[config.mk]
export PLATFORM = asap7
export DESIGN_NAME = unidade_controle_mc
export DESIGN_NICKNAME = d
export VERILOG_FILES = /design/src/rtl/unidade_controle_mc.sv
export SDC_FILE = /design/constraint.sdc
export NUM_CORES = 1
export LEC_CHECK = 0
export CORE_AREA = 1 1 6.3 6.5
export CORNER = WC
export DETAILED_ROUTE_END_ITERATION = 8
export DIE_AREA = 0 0 7.3 7.5
export DONT_BUFFER_PORTS = 1
export PLACE_DENSITY = 0.74
export SETUP_SLACK_MARGIN = 40.0
export SLEW_MARGIN = 20
export SYNTH_ARGS = -nofsm -noshare
export SYNTH_HDL_FRONTEND = slang
export SYNTH_SLANG_ARGS = --single-unit
[constraint.sdc]
# times in ps, capacitances in fF
create_clock -name clk -period 440 [get_ports clk]
set_clock_uncertainty 20 [all_clocks]
set_input_delay 44 -clock clk [delete_from_list [all_inputs] [get_ports clk]]
set_output_delay 44 -clock clk [all_outputs]
set_load 1 [all_outputs]
[src/rtl/unidade_controle_mc.sv]
// rtl/unidade_controle_mc.sv - multicycle Moore control unit for the 8-bit RISC-V-subset datapath
module unidade_controle_mc #(
    parameter bit ILLEGAL_HALT = 1'b0
) (
    input  logic       clk,
    input  logic       rst,
    input  logic [6:0] op,
    input  logic [2:0] funct3,
    input  logic       funct7b5,
    input  logic       Z,
    output logic       PCWrite,
    output logic       AdrSrc,
    output logic       MemWrite,
    output logic       IRWrite,
    output logic [1:0] ResultSrc,
    output logic [1:0] ULASrcA,
    output logic [1:0] ULASrcB,
    output logic [1:0] ImmSrc,
    output logic       RegWrite,
    output logic [2:0] ULAControl,
    output logic       instr_done,
    output logic       halted
);
    localparam logic [6:0] OP_LW  = 7'b0000011;
    localparam logic [6:0] OP_SW  = 7'b0100011;
    localparam logic [6:0] OP_R   = 7'b0110011;
    localparam logic [6:0] OP_I   = 7'b0010011;
    localparam logic [6:0] OP_BEQ = 7'b1100011;
    localparam logic [6:0] OP_JAL = 7'b1101111;

    typedef enum logic [3:0] {
        S_FETCH, S_DECODE, S_MEMADR, S_MEMREAD, S_MEMWB, S_MEMWRITE,
        S_EXECUTER, S_EXECUTEI, S_ALUWB, S_JAL, S_BEQ, S_HALT
    } state_t;

    state_t     state, nxt, tgt;
    logic       pcupdate_r, branch_r, adrsrc_r, memwrite_r, irwrite_r, regwrite_r;
    logic       done_r, halted_r;
    logic [1:0] resultsrc_r, srca_r, srcb_r, aluop_r;
    logic       legal;

    assign legal = (op == OP_LW) || (op == OP_SW) || (op == OP_R) ||
                   (op == OP_I) || (op == OP_BEQ) || (op == OP_JAL);

    // Next-state selection; reset folds into the target so outputs can be registered from it
    always_comb begin
        nxt = state;
        case (state)
            S_FETCH:    nxt = S_DECODE;
            S_DECODE: begin
                case (op)
                    OP_LW, OP_SW: nxt = S_MEMADR;
                    OP_R:         nxt = S_EXECUTER;
                    OP_I:         nxt = S_EXECUTEI;
                    OP_BEQ:       nxt = S_BEQ;
                    OP_JAL:       nxt = S_JAL;
                    default:      nxt = ILLEGAL_HALT ? S_HALT : S_FETCH;
                endcase
            end
            S_MEMADR:   nxt = (op == OP_LW) ? S_MEMREAD : S_MEMWRITE;
            S_MEMREAD:  nxt = S_MEMWB;
            S_MEMWB:    nxt = S_FETCH;
            S_MEMWRITE: nxt = S_FETCH;
            S_EXECUTER: nxt = S_ALUWB;
            S_EXECUTEI: nxt = S_ALUWB;
            S_JAL:      nxt = S_ALUWB;
            S_ALUWB:    nxt = S_FETCH;
            S_BEQ:      nxt = S_FETCH;
            S_HALT:     nxt = S_HALT;
            default:    nxt = S_FETCH;
        endcase
        tgt = rst ? S_FETCH : nxt;
    end

    // State register plus Moore outputs registered from the state being entered
    always_ff @(posedge clk) begin
        if (rst) state <= S_FETCH;
        else     state <= nxt;
        pcupdate_r  <= 1'b0;
        branch_r    <= 1'b0;
        adrsrc_r    <= 1'b0;
        memwrite_r  <= 1'b0;
        irwrite_r   <= 1'b0;
        regwrite_r  <= 1'b0;
        done_r      <= 1'b0;
        halted_r    <= 1'b0;
        resultsrc_r <= 2'b00;
        srca_r      <= 2'b00;
        srcb_r      <= 2'b00;
        aluop_r     <= 2'b00;
        case (tgt)
            S_FETCH: begin
                irwrite_r   <= 1'b1;
                srcb_r      <= 2'b10;
                resultsrc_r <= 2'b10;
                pcupdate_r  <= 1'b1;
            end
            S_DECODE: begin
                srca_r <= 2'b01;
                srcb_r <= 2'b01;
            end
            S_MEMADR: begin
                srca_r <= 2'b10;
                srcb_r <= 2'b01;
            end
            S_MEMREAD:  adrsrc_r <= 1'b1;
            S_MEMWB: begin
                resultsrc_r <= 2'b01;
                regwrite_r  <= 1'b1;
                done_r      <= 1'b1;
            end
            S_MEMWRITE: begin
                adrsrc_r   <= 1'b1;
                memwrite_r <= 1'b1;
                done_r     <= 1'b1;
            end
            S_EXECUTER: begin
                srca_r  <= 2'b10;
                aluop_r <= 2'b10;
            end
            S_EXECUTEI: begin
                srca_r  <= 2'b10;
                srcb_r  <= 2'b01;
                aluop_r <= 2'b10;
            end
            S_ALUWB: begin
                regwrite_r <= 1'b1;
                done_r     <= 1'b1;
            end
            S_JAL: begin
                srca_r     <= 2'b01;
                srcb_r     <= 2'b10;
                pcupdate_r <= 1'b1;
            end
            S_BEQ: begin
                srca_r   <= 2'b10;
                aluop_r  <= 2'b01;
                branch_r <= 1'b1;
                done_r   <= 1'b1;
            end
            S_HALT:     halted_r <= 1'b1;
            default:    halted_r <= 1'b0;
        endcase
    end

    // ALU decoder: funct7b5 only selects sub for R-type, where op[5] is set
    always_comb begin
        ULAControl = 3'b000;
        case (aluop_r)
            2'b01: ULAControl = 3'b001;
            2'b10: begin
                case (funct3)
                    3'b000:  ULAControl = (op[5] & funct7b5) ? 3'b001 : 3'b000;
                    3'b010:  ULAControl = 3'b101;
                    3'b110:  ULAControl = 3'b011;
                    3'b111:  ULAControl = 3'b010;
                    default: ULAControl = 3'b000;
                endcase
            end
            default: ULAControl = 3'b000;
        endcase
    end

    // Immediate format follows the opcode in every state
    always_comb begin
        case (op)
            OP_SW:   ImmSrc = 2'b01;
            OP_BEQ:  ImmSrc = 2'b10;
            OP_JAL:  ImmSrc = 2'b11;
            default: ImmSrc = 2'b00;
        endcase
    end

    // Write enables are suppressed in the reset cycle; branch uses the live zero flag
    assign PCWrite    = ~rst & (pcupdate_r | (branch_r & Z));
    assign IRWrite    = ~rst & irwrite_r;
    assign MemWrite   = ~rst & memwrite_r;
    assign RegWrite   = ~rst & regwrite_r;
    assign instr_done = ~rst & (done_r | ((state == S_DECODE) & ~legal & ~ILLEGAL_HALT));
    assign AdrSrc     = adrsrc_r;
    assign ResultSrc  = resultsrc_r;
    assign ULASrcA    = srca_r;
    assign ULASrcB    = srcb_r;
    assign halted     = halted_r;
endmodule

* Word level (Yosys, flattened, before mapping)
Cells that the tools add are included.
** Word-level totals
- Bits in registers :: 20
- Input bits :: 14
- Output and inout bits :: 18
- Logic and storage cells :: 92
** Cells by class
- Eq/ne operators :: 29
- Multiplexer cells :: 20
- Bitwise operators :: 12
- Reductions and logical operators :: 18
** Operator list (count)
- $eq 4x3->1 const B :: 6
- $eq 4x4->1 const B :: 6
- $pmux 4 s6 :: 1
- $pmux 4 s5 :: 1
- $eq 4x2->1 const B :: 4
- $pmux 2 s2 :: 4
- $eq 7x6->1 const B :: 2
- $eq 7x7->1 const B :: 2
- $pmux 3 s4 :: 1
- $reduce_or 2->1 :: 6
- $mux 1 :: 9
- $and 1x1->1 :: 8
- $eq 4x1->1 const B :: 2
- $logic_not 4->1 :: 2
- $reduce_or 4->1 :: 2
- $eq 7x2->1 const B :: 1
- $eq 7x5->1 const B :: 1
- $eq 3x3->1 const B :: 2
- $pmux 2 s3 :: 1
- $pmux 3 s2 :: 1
- $reduce_or 3->1 :: 2
- $logic_or 1x1->1 :: 5
- $mux 4 :: 1
- $eq 3x2->1 const B :: 1
- other kinds (6) :: 8

* Depth between registers and ports, before layout
Gate-level depths: netlist of the first run.
- Word-level depth :: 10
- Gate-level depth with buffers :: 8
- Gate-level depth less buffers :: 8

* Worst setup path before layout of the first run
Ideal clock, no wire load.
- Kind :: reg2reg
- From :: register state[3]
- To :: register srcb_r[1], in the netlist ULASrcB[1]
- Arrival :: 469.0 ps
- Path slack :: -58.2 ps
- Cell stages (with the launch flop) :: 9
- Path buffers :: 2
- Clock period less this slack :: 498.2 ps
- Cells stage by stage :: DFFHQNx1 -> INVx2 -> OR4x1 -> OR5x1 -> OA211x2 -> BUFx6f -> OA211x2 -> BUFx6f -> AO21x2
** Between the ends
- Longest elaborated chain between the ends :: 7
** Ends and longest elaborated chain
- start, declared :: line 36 : state_t state, nxt, tgt;
- start signal, assigned :: line 78 : else state <= nxt;
- $eq 4x4->1 / $eq 4x3->1 (equally long branches) :: line 48 : case (state)
- $reduce_or 3->1 (no line)
- $pmux 4 s6 * :: line 48
- $mux 4 *
- $eq 4x3->1 (tied with other cells) :: line 91 : case (tgt)
- $reduce_or 3->1 (no line) / $reduce_or 2->1 (equally long branches)
- $pmux 2 s2 * :: line 91
- end signal, assigned :: line 89 : srcb_r <= 2'b00;
- end signal, assigned :: line 94 : srcb_r <= 2'b10;
- end signal, assigned :: line 100 : srcb_r <= 2'b01;
- end, declared :: line 39 : logic [1:0] resultsrc_r, srca_r, srcb_r, aluop_r;
Mark *: on every way between the ends. The rest lies on a longest branch, timed or not.

* Worst setup path after layout of the first run
- From :: register state[2]
- To :: register done_r
** Between the ends
- Longest elaborated chain between the ends :: 7
** Ends and longest elaborated chain
- $eq 4x4->1 / $eq 4x3->1 (equally long branches) :: line 48
- $reduce_or 3->1 (no line)
- $pmux 4 s6 * :: line 48
- $mux 4 *
- $eq 4x4->1 / $eq 4x3->1 (equally long branches) :: line 91
- $reduce_or 4->1 (no line) *
- $mux 1 * :: line 91
- end signal, assigned :: line 85 : done_r <= 1'b0;
- end signal, assigned :: line 110 : done_r <= 1'b1;
- end signal, assigned :: line 115 : done_r <= 1'b1;
- end, declared :: line 38 : logic done_r, halted_r;
Marks and branches as above.

==> reports/results.ini, run 1 <==
[run]
max-cap-violations=0

[layout]
syn_to_final_growth_pct=25.8
fill_cells=153
final_cell_area_um2=18.7
final_cell_count_no_fill=192
diodes=0
drive_above_1_share_pct=44.1
nets=167

[placement]
dp.final_hpwl_um=218
gp_congestion=0.507
dp.cells=173
place_ws_ps=-19.3
port_buffers=0
place_area_um2=16.6

[logic_synthesis]
yosysUniqueCellTypes=25
synth_nets=137
synthTopCellsByCount=21 x INVx1, 20 x DFFHQNx1, 12 x NOR2x1
yosysMostFrequentCell=INVx1
synth_top_area_share_pct=39.2
synth-main-ff-cell=DFFHQNx1
syn_area_per_cell_um2=0.121
synthArstFlopShare_pct=0
synthTopCellsByArea=DFFHQNx1 39%, NOR2x1 7.1%, INVx1 6.2%
yosysSeqAreaShare_pct=39.2
synth_cells=123
synth_top_cell_by_area=DFFHQNx1
yosys_register_bits=20
syn-cell-area_um2=14.9
synth_warnings=1

[floorplan]
initial_core_util_pct=52.6
die_x_um=7.30
fp.dieH_um=7.50
core.rowCount=20
die_area_um2=54.8
ios=32
core-area_um2=28.3

[setup_path]
cp_cell_sequence=INVx2 > OR4x1 > OR5x1 > OA211x2 > AND2x4 > AND2x4 > OR3x1
cp_slowest_cell=DFFHQNx1
arrival_ps=505
crit_fanout=6
max_stage_delay_ps=96
startpoint_type=flip-flop
cp_top_family=simple AND/OR/NAND/NOR gates
required_ps=488
crit_buf_inv=1
critPathMostFrequentCell=AND2x4
critPathKind=flip-flop to flip-flop
endpoint_kind=flip-flop

[clocking]
ctsHoldBuffers=8
clk_latency_ps=69
h-tree-depth=1
cts_tree=done
cts_buffer_depth=2
root_buffer=BUFx2
numCtsBuffers=3
clkTransAtPathRegs_ps=53
clock_sinks=20

[power]
peakVddDrop_v=0.00324
power_density_mw_per_mm2=3910
leakage_nw=270

[detailed_routing]
drcViolationCount=0
m4_length_um=31
wl_m2_um=85
finalWirelength_um=276
routedWlPerCell_um=1.44
highest_layer=M5
detailroute.wirelength.m3_um=143
ant_nets=0
drt_iter0_drc=16
dr.pass1.iters=2
vias=1120
vias_per_cell=5.83

[timing]
setup_viol=5
worst_slack_ps=-17.5
drv_slew=0
slew_headroom_pct=82.6
worst-slew-pin-transition_ps=55.7
setup_tns_ps=-52.4
fmax_ghz=2.19
hold_ws_ps=-42.8
fin_crit_ps=457
final-hold-violation-count=12
rsz0062_at_grt=true
timing.final.crit_share_pct=104

[worst_hold_path]
hold_path_class=primary input to flip-flop

[global_route]
overflow=0
grt_pass1_vias=1055
grt_start_max_net_pins=20
grtUsageTotal_pct=6.40
grt_pass1_wl_um=456

[outcome]
outcome=complete, but fails checks
violations=negative hold slack, negative setup slack

==> metrics by stage <==
stage	utilization, %	power (mW)
2_1_floorplan	-	0.0552
3_3_place_gp	58.8	0.0543
3_5_place_dp	58.8	0.0544
4_1_cts	65.7	0.0733
5_1_grt	66.1	0.0748
6_report	66.1	0.0731
==> layout make-up <==
class | count | area (µm²) | share of cell area [%]
well taps | 40 | 1.17 | 6.24
flip-flops and latches | 20 | 5.83 | 31.2
clock buffers | 3 | 0.219 | 1.17
multi-input cells | 74 | 7.67 | 41.0
inverters | 24 | 1.12 | 6.00
repair buffers | 30 | 2.62 | 14.0
clock inverters | 1 | 0.0729 | 0.390
==> repair_timing <==
item	in CTS	in global routing
pin swaps	11	3
resized for setup	15	6
setup buffers	7	0
gates cloned	0	0
hold endpoints to repair	15	12
setup endpoints to repair	14	17
==> layout by cell type, fill, tap and decap left out, drive strengths merged <==
master and count:
OA22 1, NOR2 14, OR4 4, AND3 3
INV 25, NAND2 5, OA21 7, OA211 4
OAI21 1, AOI21 2, AND4 6, AO21 8
OR3 3, BUF 33, OR2 4, NOR3 1
OR5 2, AND2 8, OA33 1, DFFHQN 20
==> layer usage <==
| layer | global-route usage, % | vias to the layer above |
|---|---|---|
| M1 | - | 462 |
| M2 | 11.9 | 574 |
| M3 | 13.9 | 62 |
| M4 | 2.93 | 22 |
| M5 | 2.28 | 0 |
| M6 | 0 | 0 |
| M7 | 0 | - |
==> power by group <==
part           switching, mW  internal [mW]  total (mW)
Clock                 0.0128        0.00630      0.0191
Combinational        0.00460        0.00527      0.0101
Sequential          0.000501         0.0434      0.0440
==> kinds of logic (layout without fill, tap and decap cells) <==
group | count (synthesis) | in the layout | synth area share [%]
compound gates | 24 | 24 | 17.2
buf+inv | 29 | 58 | 10.8
flops | 20 | 20 | 39.2
simple gates | 50 | 50 | 32.8
==> worst paths after layout <==
kind,from,to,slack [ps],cells past startpoint
setup / recovery,state[2],done_r,-17,7
hold / removal,rst,ResultSrc[0],-43,2
setup reg to reg,state[2],done_r,-17,7
hold reg to reg,state[0],aluop_r[1],162,4
==> state kept, by name (all words and copies together) (netlist names) <==
signal,cells
AdrSrc,1
ResultSrc,2
ULASrcA,2
ULASrcB,2
aluop_r,2
branch_r,1
done_r,1
halted,1
irwrite_r,1
memwrite_r,1
pcupdate_r,1
regwrite_r,1
state,4
Note: power is estimated with default switching activity, not from simulation.
==> run 2, diff against run 1 <==
- ABC_AREA: unset -> 1
- CELL_PAD_IN_SITES_DETAIL_PLACEMENT: unset -> 1
- CELL_PAD_IN_SITES_GLOBAL_PLACEMENT: unset -> 2
- CORE_AREA: 1 1 6.3 6.5 -> 1 1 11.5 6.5
- DIE_AREA: 0 0 7.3 7.5 -> 0 0 12.5 7.5
- PLACE_DENSITY: 0.74 -> unset
- PLACE_DENSITY_LB_ADDON: unset -> 0.1
==> reports/results.ini, run 2 <==
[layout]
layout.area.seq_um2=5.83  ; unchanged
diodes=0  ; unchanged
largest_reg_flops=4  ; unchanged
layout_common_cells=26 x INVx1, 20 x DFFHQNx1, 20 x BUFx2, 18 x NOR2x1  ; was 20 x DFFHQNx1, 20 x INVx1, 19 x BUFx2, 12 x NOR2x1, 10 x BUFx3
nets=194  ; was 167
final_common_cell=INVx1
drive_above_1_share_pct=37.4  ; was 44.1%
final_util_pct=39.9  ; was 66.1%
regMostFlops=state  ; unchanged
syn_to_final_growth_pct=20.5  ; was 25.8%
final_cell_count_no_fill=219  ; was 192
fill_cells=363  ; was 153
multiInputGateArea_um2=11.1  ; was 7.67 µm²

[power]
combPwrFrac_pct=18.6  ; was 13.8%
total_power_uw=80.4  ; was 73.1 µW
p_int_uw=57.9  ; was 55.0 µW
leakage_nw=264  ; was 270 nW
peakVddDrop_v=0.00157  ; was 0.00324 V
switching_power_uw=22.3  ; was 17.9 µW
swShare_pct=27.7  ; was 24.4%
power_density_mw_per_mm2=3580  ; was 3910 mW/mm²
clkPwrFrac_pct=26.8  ; was 26.1%
seq_power_share_pct=54.6  ; was 60.1%

[floorplan]
fp.dieH_um=7.50  ; unchanged
core.rowCount=20  ; unchanged
core-area_um2=56.3  ; was 28.3 µm²
initial_core_util_pct=33.1  ; was 52.6%
ios=32  ; unchanged
die_x_um=12.5  ; was 7.30 µm
die_area_um2=93.8  ; was 54.8 µm²

[timing]
final-hold-violation-count=0  ; was 12
fin_crit_ps=417  ; was 457 ps
setup_viol=0  ; was 5
drv_slew=0  ; unchanged
rsz0062_at_grt=true  ; unchanged
timing.final.crit_share_pct=94.8  ; was 104%
slew_headroom_pct=66.3  ; was 82.6%
setup_tns_ps=0  ; was -52.4 ps
worst_slack_ps=22.8  ; was -17.5 ps
fmax_ghz=2.40  ; was 2.19 GHz
worst-slew-pin-transition_ps=108  ; was 55.7 ps

[clocking]
cts_buffer_depth=2  ; unchanged
root_buffer=BUFx2  ; unchanged
clock_sinks=20  ; unchanged
clkTransAtPathRegs_ps=54  ; was 53 ps
h-tree-depth=1  ; unchanged
cts_tree=done  ; unchanged
clk_latency_ps=69  ; about the same
numCtsBuffers=3  ; unchanged

[logic_synthesis]
yosys_register_bits=20  ; unchanged
synth_top_area_share_pct=31.3  ; was 39.2%
synth-main-ff-cell=DFFHQNx1  ; unchanged
yosysUniqueCellTypes=26  ; was 25
synthTopCellsByArea=DFFHQNx1 31%, NOR2x1 10%, NAND2x2 7.8%  ; was DFFHQNx1 39%, NOR2x1 7.1%, INVx1 6.2%
syn_area_per_cell_um2=0.122  ; was 0.121 µm²
synthArstFlopShare_pct=0  ; unchanged
synth_nets=167  ; was 137
syn-cell-area_um2=18.6  ; was 14.9 µm²
synth_top_cell_by_area=DFFHQNx1  ; unchanged
yosysMostFrequentCell=INVx1  ; unchanged
yosysSeqAreaShare_pct=31.3  ; was 39.2%
synthTopCellsByCount=27 x INVx1, 22 x NOR2x1, 20 x DFFHQNx1  ; was 21 x INVx1, 20 x DFFHQNx1, 12 x NOR2x1
synth_cells=153  ; was 123
synth_warnings=1  ; unchanged

[setup_path]
crit_fanout=4  ; was 6
cp_cell_sequence=BUFx3 > BUFx2 > NOR2x1 > AO21x1 > OAI21x1 > NAND2x2 > BUFx3 > NAND2x2 > NAND3x2  ; was INVx2 > OR4x1 > OR5x1 > OA211x2 > AND2x4 > AND2x4 > OR3x1
max_stage_delay_ps=103  ; was 96 ps
endpoint_kind=flip-flop  ; unchanged
arrival_ps=445  ; was 505 ps
cp_slowest_cell=DFFHQNx1  ; unchanged
crit_buf_inv=3  ; was 1
required_ps=468  ; was 488 ps
startpoint_type=flip-flop  ; unchanged
critPathKind=flip-flop to flip-flop  ; unchanged
cp_top_family=buffers and inverters  ; was simple AND/OR/NAND/NOR gates

[detailed_routing]
detailroute.wirelength.m3_um=138  ; was 143 µm
routedWlPerCell_um=1.66  ; was 1.44 µm
drcViolationCount=0  ; unchanged
m4_length_um=33  ; was 31 µm
vias_per_cell=5.76  ; was 5.83
drt_iter0_drc=6  ; was 16
wl_m2_um=177  ; was 85 µm
ant_nets=0  ; unchanged
finalWirelength_um=363  ; was 276 µm
dr.pass1.iters=2  ; unchanged
vias=1262  ; was 1120

[global_route]
grt_start_max_net_pins=12  ; was 20
grtUsageTotal_pct=5.05  ; was 6.40%
grt_pass1_vias=1237  ; was 1055
grt_pass1_wl_um=598  ; was 456 µm
overflow=0  ; unchanged

[placement]
dp.cells=195  ; was 173
port_buffers=0  ; unchanged
gp_congestion=0.493  ; was 0.507
place_ws_ps=18.0  ; was -19.3 ps
dp.final_hpwl_um=300  ; was 218 µm

[run]
max-cap-violations=0  ; unchanged

[worst_hold_path]
hold_path_class=primary input to flip-flop  ; unchanged

[outcome]
outcome=completed  ; was complete, but fails checks

[run 2: cell types whose count changed after synthesis, moves of 7 or more]
cell,previous run,this run
OAI21x1,1,11
NAND3x1,0,7
NOR2x1,12,22
NAND2x2,0,10
[run 2: final timing paths]
path	cells past startpoint	slack, ps	from	to
min	4	11	op[5]	ResultSrc[0]
min reg2reg	4	158	state[1]	state[3]
max reg2reg	9	23	state[2]	done_r
max	9	23	state[2]	done_r
[run 2: metal layers]
metal,track usage (%),vias to the layer above,share of wire (%)
M5,1.08,0,3.6
M1,-,515,-
M2,13.9,674,49
M3,7.52,50,38
M7,0,-,0
M6,0,0,0
M4,2.62,23,9.1
[run 2: repair_timing]
item | 4_1_cts | 5_1_grt
pin swaps | 11 | 6
setup buffers | 10 | 3
setup endpoints to repair | 13 | 16
hold buffers | 6 | 1
hold endpoints to repair | 11 | 1
gates resized for setup | 12 | 5
[run 2: cell families (layout without fill, tap and decap cells)]
| group | after synthesis | after routing | share of synthesized area (%) |
|---|---|---|---|
| and+or+nand+nor | 66 | 66 | 40.6 |
| buffers and inverters | 41 | 67 | 12.1 |
| AOI/OAI and AO/OA | 26 | 26 | 16.1 |
| DFF | 20 | 20 | 31.3 |
[run 2: cell type report]
class                      count  share of cell area [%]
timing repair buffer          25                    9.16
clock buffer                   4                    1.49
multi-input combinational     92                    49.4
inverter                      38                    8.71
sequential                    20                    26.0
tap                           40                    5.20
[run 2: worst min-delay path, delay by kind of cell]
kind	cells	cell delay, ps
AND/OR/NAND/NOR	2	42
buffers and inverters	1	25
AO/OA/AOI/OAI	1	19
[run 2: through the flow]
step / instance area (µm²) / hold slack (ps)
global placement: 19.8 / 20.0
CTS: 21.9 / 0.953
global route: 22.4 / 7.81
finish: 22.4 / 11.5
detailed placement: 19.8 / 20.0
floorplan: 18.6 / 55.6
[run 2: power groups by stage]
stage / clock network (mW) / registers (mW) / logic [mW]
final: 0.0216 / 0.0439 / 0.0150
after global routing: 0.0238 / 0.0440 / 0.0159
after CTS: 0.0221 / 0.0439 / 0.0146
after detailed placement: 0 / 0.0457 / 0.0117
after global placement: 0 / 0.0457 / 0.0117
after floorplan: 0 / 0.0457 / 0.0112
==> run 3, diff against run 2 <==
- ABC_AREA: 1 -> unset
- CORE_AREA: 1 1 11.5 6.5 -> 1 1 10.5 6
- DIE_AREA: 0 0 12.5 7.5 -> 0 0 11.5 7
==> reports/results.ini, run 3 (synthesized netlist as in run 1, its figures left out) <==
[outcome]
outcome=complete, but fails checks  ; was completed
violations=negative setup slack

[power]
peakVddDrop_v=0.00180  ; was 0.00157 V
leakage_nw=273  ; was 264 nW
swShare_pct=25.6  ; was 27.7%
seq_power_share_pct=59.0  ; was 54.6%
combPwrFrac_pct=14.9  ; was 18.6%
clkPwrFrac_pct=26.2  ; was 26.8%
p_int_uw=55.3  ; was 57.9 µW
switching_power_uw=19.2  ; was 22.3 µW
power_density_mw_per_mm2=3950  ; was 3580 mW/mm²

[floorplan]
core-area_um2=45.9  ; was 56.3 µm²
die_area_um2=80.5  ; was 93.8 µm²
die_x_um=11.5  ; was 12.5 µm
fp.dieH_um=7  ; was 7.50 µm
core.rowCount=18  ; was 20
ios=32  ; unchanged
initial_core_util_pct=32.4  ; was 33.1%

[timing]
drv_slew=0  ; unchanged
fin_crit_ps=460  ; was 417 ps
setup_viol=8  ; was 0
slew_headroom_pct=72.7  ; was 66.3%
rsz0062_at_grt=true  ; unchanged
worst_slack_ps=-20.3  ; was 22.8 ps
timing.final.crit_share_pct=105  ; was 94.8%
hold_ws_ps=16.6  ; was 11.5 ps
fmax_ghz=2.17  ; was 2.40 GHz
final-hold-violation-count=0  ; unchanged
worst-slew-pin-transition_ps=87.3  ; was 108 ps

[clocking]
clock_sinks=20  ; unchanged
h-tree-depth=1  ; unchanged
root_buffer=BUFx2  ; unchanged
clkTransAtPathRegs_ps=58  ; was 54 ps
cts_tree=done  ; unchanged
numCtsBuffers=3  ; unchanged
cts_buffer_depth=2  ; unchanged
clk_latency_ps=71  ; was 69 ps

[placement]
dp.final_hpwl_um=263  ; was 300 µm
port_buffers=0  ; unchanged
gp_congestion=0.548  ; was 0.493

[layout]
multiInputGateArea_um2=7.68  ; was 11.1 µm²
diodes=0  ; unchanged
regMostFlops=state  ; unchanged
final_util_pct=41.2  ; was 39.9%
fill_cells=294  ; was 363
largest_reg_flops=4  ; unchanged
layout.area.seq_um2=5.83  ; unchanged
drive_above_1_share_pct=46.8  ; was 37.4%
layout_common_cells=26 x BUFx2, 20 x DFFHQNx1, 20 x INVx1, 11 x NOR2x1, 7 x OA21x2  ; was 26 x INVx1, 20 x DFFHQNx1, 20 x BUFx2, 18 x NOR2x1
nets=171  ; was 194
syn_to_final_growth_pct=27.2  ; was 20.5%
final_common_cell=BUFx2  ; was INVx1

[global_route]
overflow=0  ; unchanged
grt_pass1_vias=1155  ; was 1237
grt_start_max_net_pins=13  ; was 12
grt_pass1_wl_um=548  ; was 598 µm
grtUsageTotal_pct=5.37  ; was 5.05%

[detailed_routing]
drcViolationCount=0  ; unchanged
m4_length_um=35  ; was 33 µm
ant_nets=0  ; unchanged
detailroute.wirelength.m3_um=141  ; was 138 µm
finalWirelength_um=348  ; was 363 µm
routedWlPerCell_um=1.81  ; was 1.66 µm
vias=1197  ; was 1262
vias_per_cell=6.23  ; was 5.76
drt_iter0_drc=9  ; was 6
wl_m2_um=156  ; was 177 µm
dr.pass1.iters=3  ; was 2

[worst_hold_path]
hold_path_class=primary input to flip-flop  ; unchanged

[setup_path]
arrival_ps=508  ; was 445 ps
worst-r2r-setup-slack_ps=-20  ; was 23 ps
required_ps=488  ; was 468 ps
crit_fanout=6  ; was 4
critPathKind=flip-flop to flip-flop  ; unchanged
startpoint_type=flip-flop  ; unchanged
endpoint_kind=flip-flop  ; unchanged

[run]
max-cap-violations=0  ; unchanged

==> run 3: cell count changes in the layout (fill, tap and decap cells not counted), sizes merged, moves of 8 or more <==
cell   before  now
NAND2      21    5
INV        38   25
NAND3       8    0
BUF        29   37
OAI21      11    1
NOR2       24   14
==> run 3: layer usage <==
| layer | vias up | global-route usage (%) | share of wire, % |
|---|---|---|---|
| M7 | - | 0 | 0 |
| M3 | 78 | 8.71 | 41 |
| M6 | 0 | 0 | 0 |
| M1 | 470 | - | - |
| M5 | 0 | 1.81 | 4.0 |
| M2 | 628 | 13.7 | 45 |
| M4 | 21 | 2.25 | 10 |
==> run 3: worst max-delay path: stages (launching register included) <==
cell,delay (ps)
DFFHQNx1,95
INVx2,21
OR4x1,67
OR5x1,62
OA211x2,78
AND2x4,43
AND2x4,28
OR3x1,40
==> run 3: worst paths after layout <==
| kind | start | depth (start not counted) | end |
|---|---|---|---|
| setup / recovery | state[2] | 7 | done_r |
| hold / removal | rst | 4 | aluop_r[1] |
| setup reg to reg | state[2] | 7 | done_r |
| hold reg to reg | state[0] | 4 | halted |
==> run 3: stage by stage <==
step / total power, mW / instances / instance area [µm²] / worst slack [ps] / TNS, ps
final: 0.0747 / 192 / 18.9 / -20.3 / -89.5
after CTS: 0.0749 / 187 / 18.2 / -15.9 / -62.6
after floorplan: 0.0552 / 123 / 14.9 / -51.4 / -252
after global routing: 0.0772 / 192 / 18.9 / -34.3 / -201
after global placement: 0.0548 / 172 / 16.7 / -16.9 / -61.9
after detailed placement: 0.0548 / 172 / 16.7 / -19.5 / -68.6
==> run 3: layout make-up <==
type | count | area share (%)
clock buffer | 3 | 1.16
clock inverter | 1 | 0.386
inverter | 24 | 5.94
multi-input combinational | 74 | 40.6
sequential | 20 | 30.8
tap | 36 | 5.55
timing repair buffer | 34 | 15.5
==> run 3: what timing repair did <==
| action | 4_1_cts | 5_1_grt |
|---|---|---|
| hold buffers | 5 | 0 |
| setup buffers | 6 | 5 |
| endpoints found under the setup margin | 15 | 17 |
| hold endpoints to repair | 14 | 0 |
| gates resized for setup | 10 | 10 |
| pin swaps | 6 | 3 |
==> run 3: power groups by stage <==
stage	clock, mW	sequential [mW]	combinational (mW)
final	0.0196	0.0440	0.0111
after global routing	0.0214	0.0442	0.0117
after CTS	0.0201	0.0441	0.0107
after detailed placement	0	0.0459	0.00892
after global placement	0	0.0459	0.00899
after floorplan	0	0.0458	0.00933
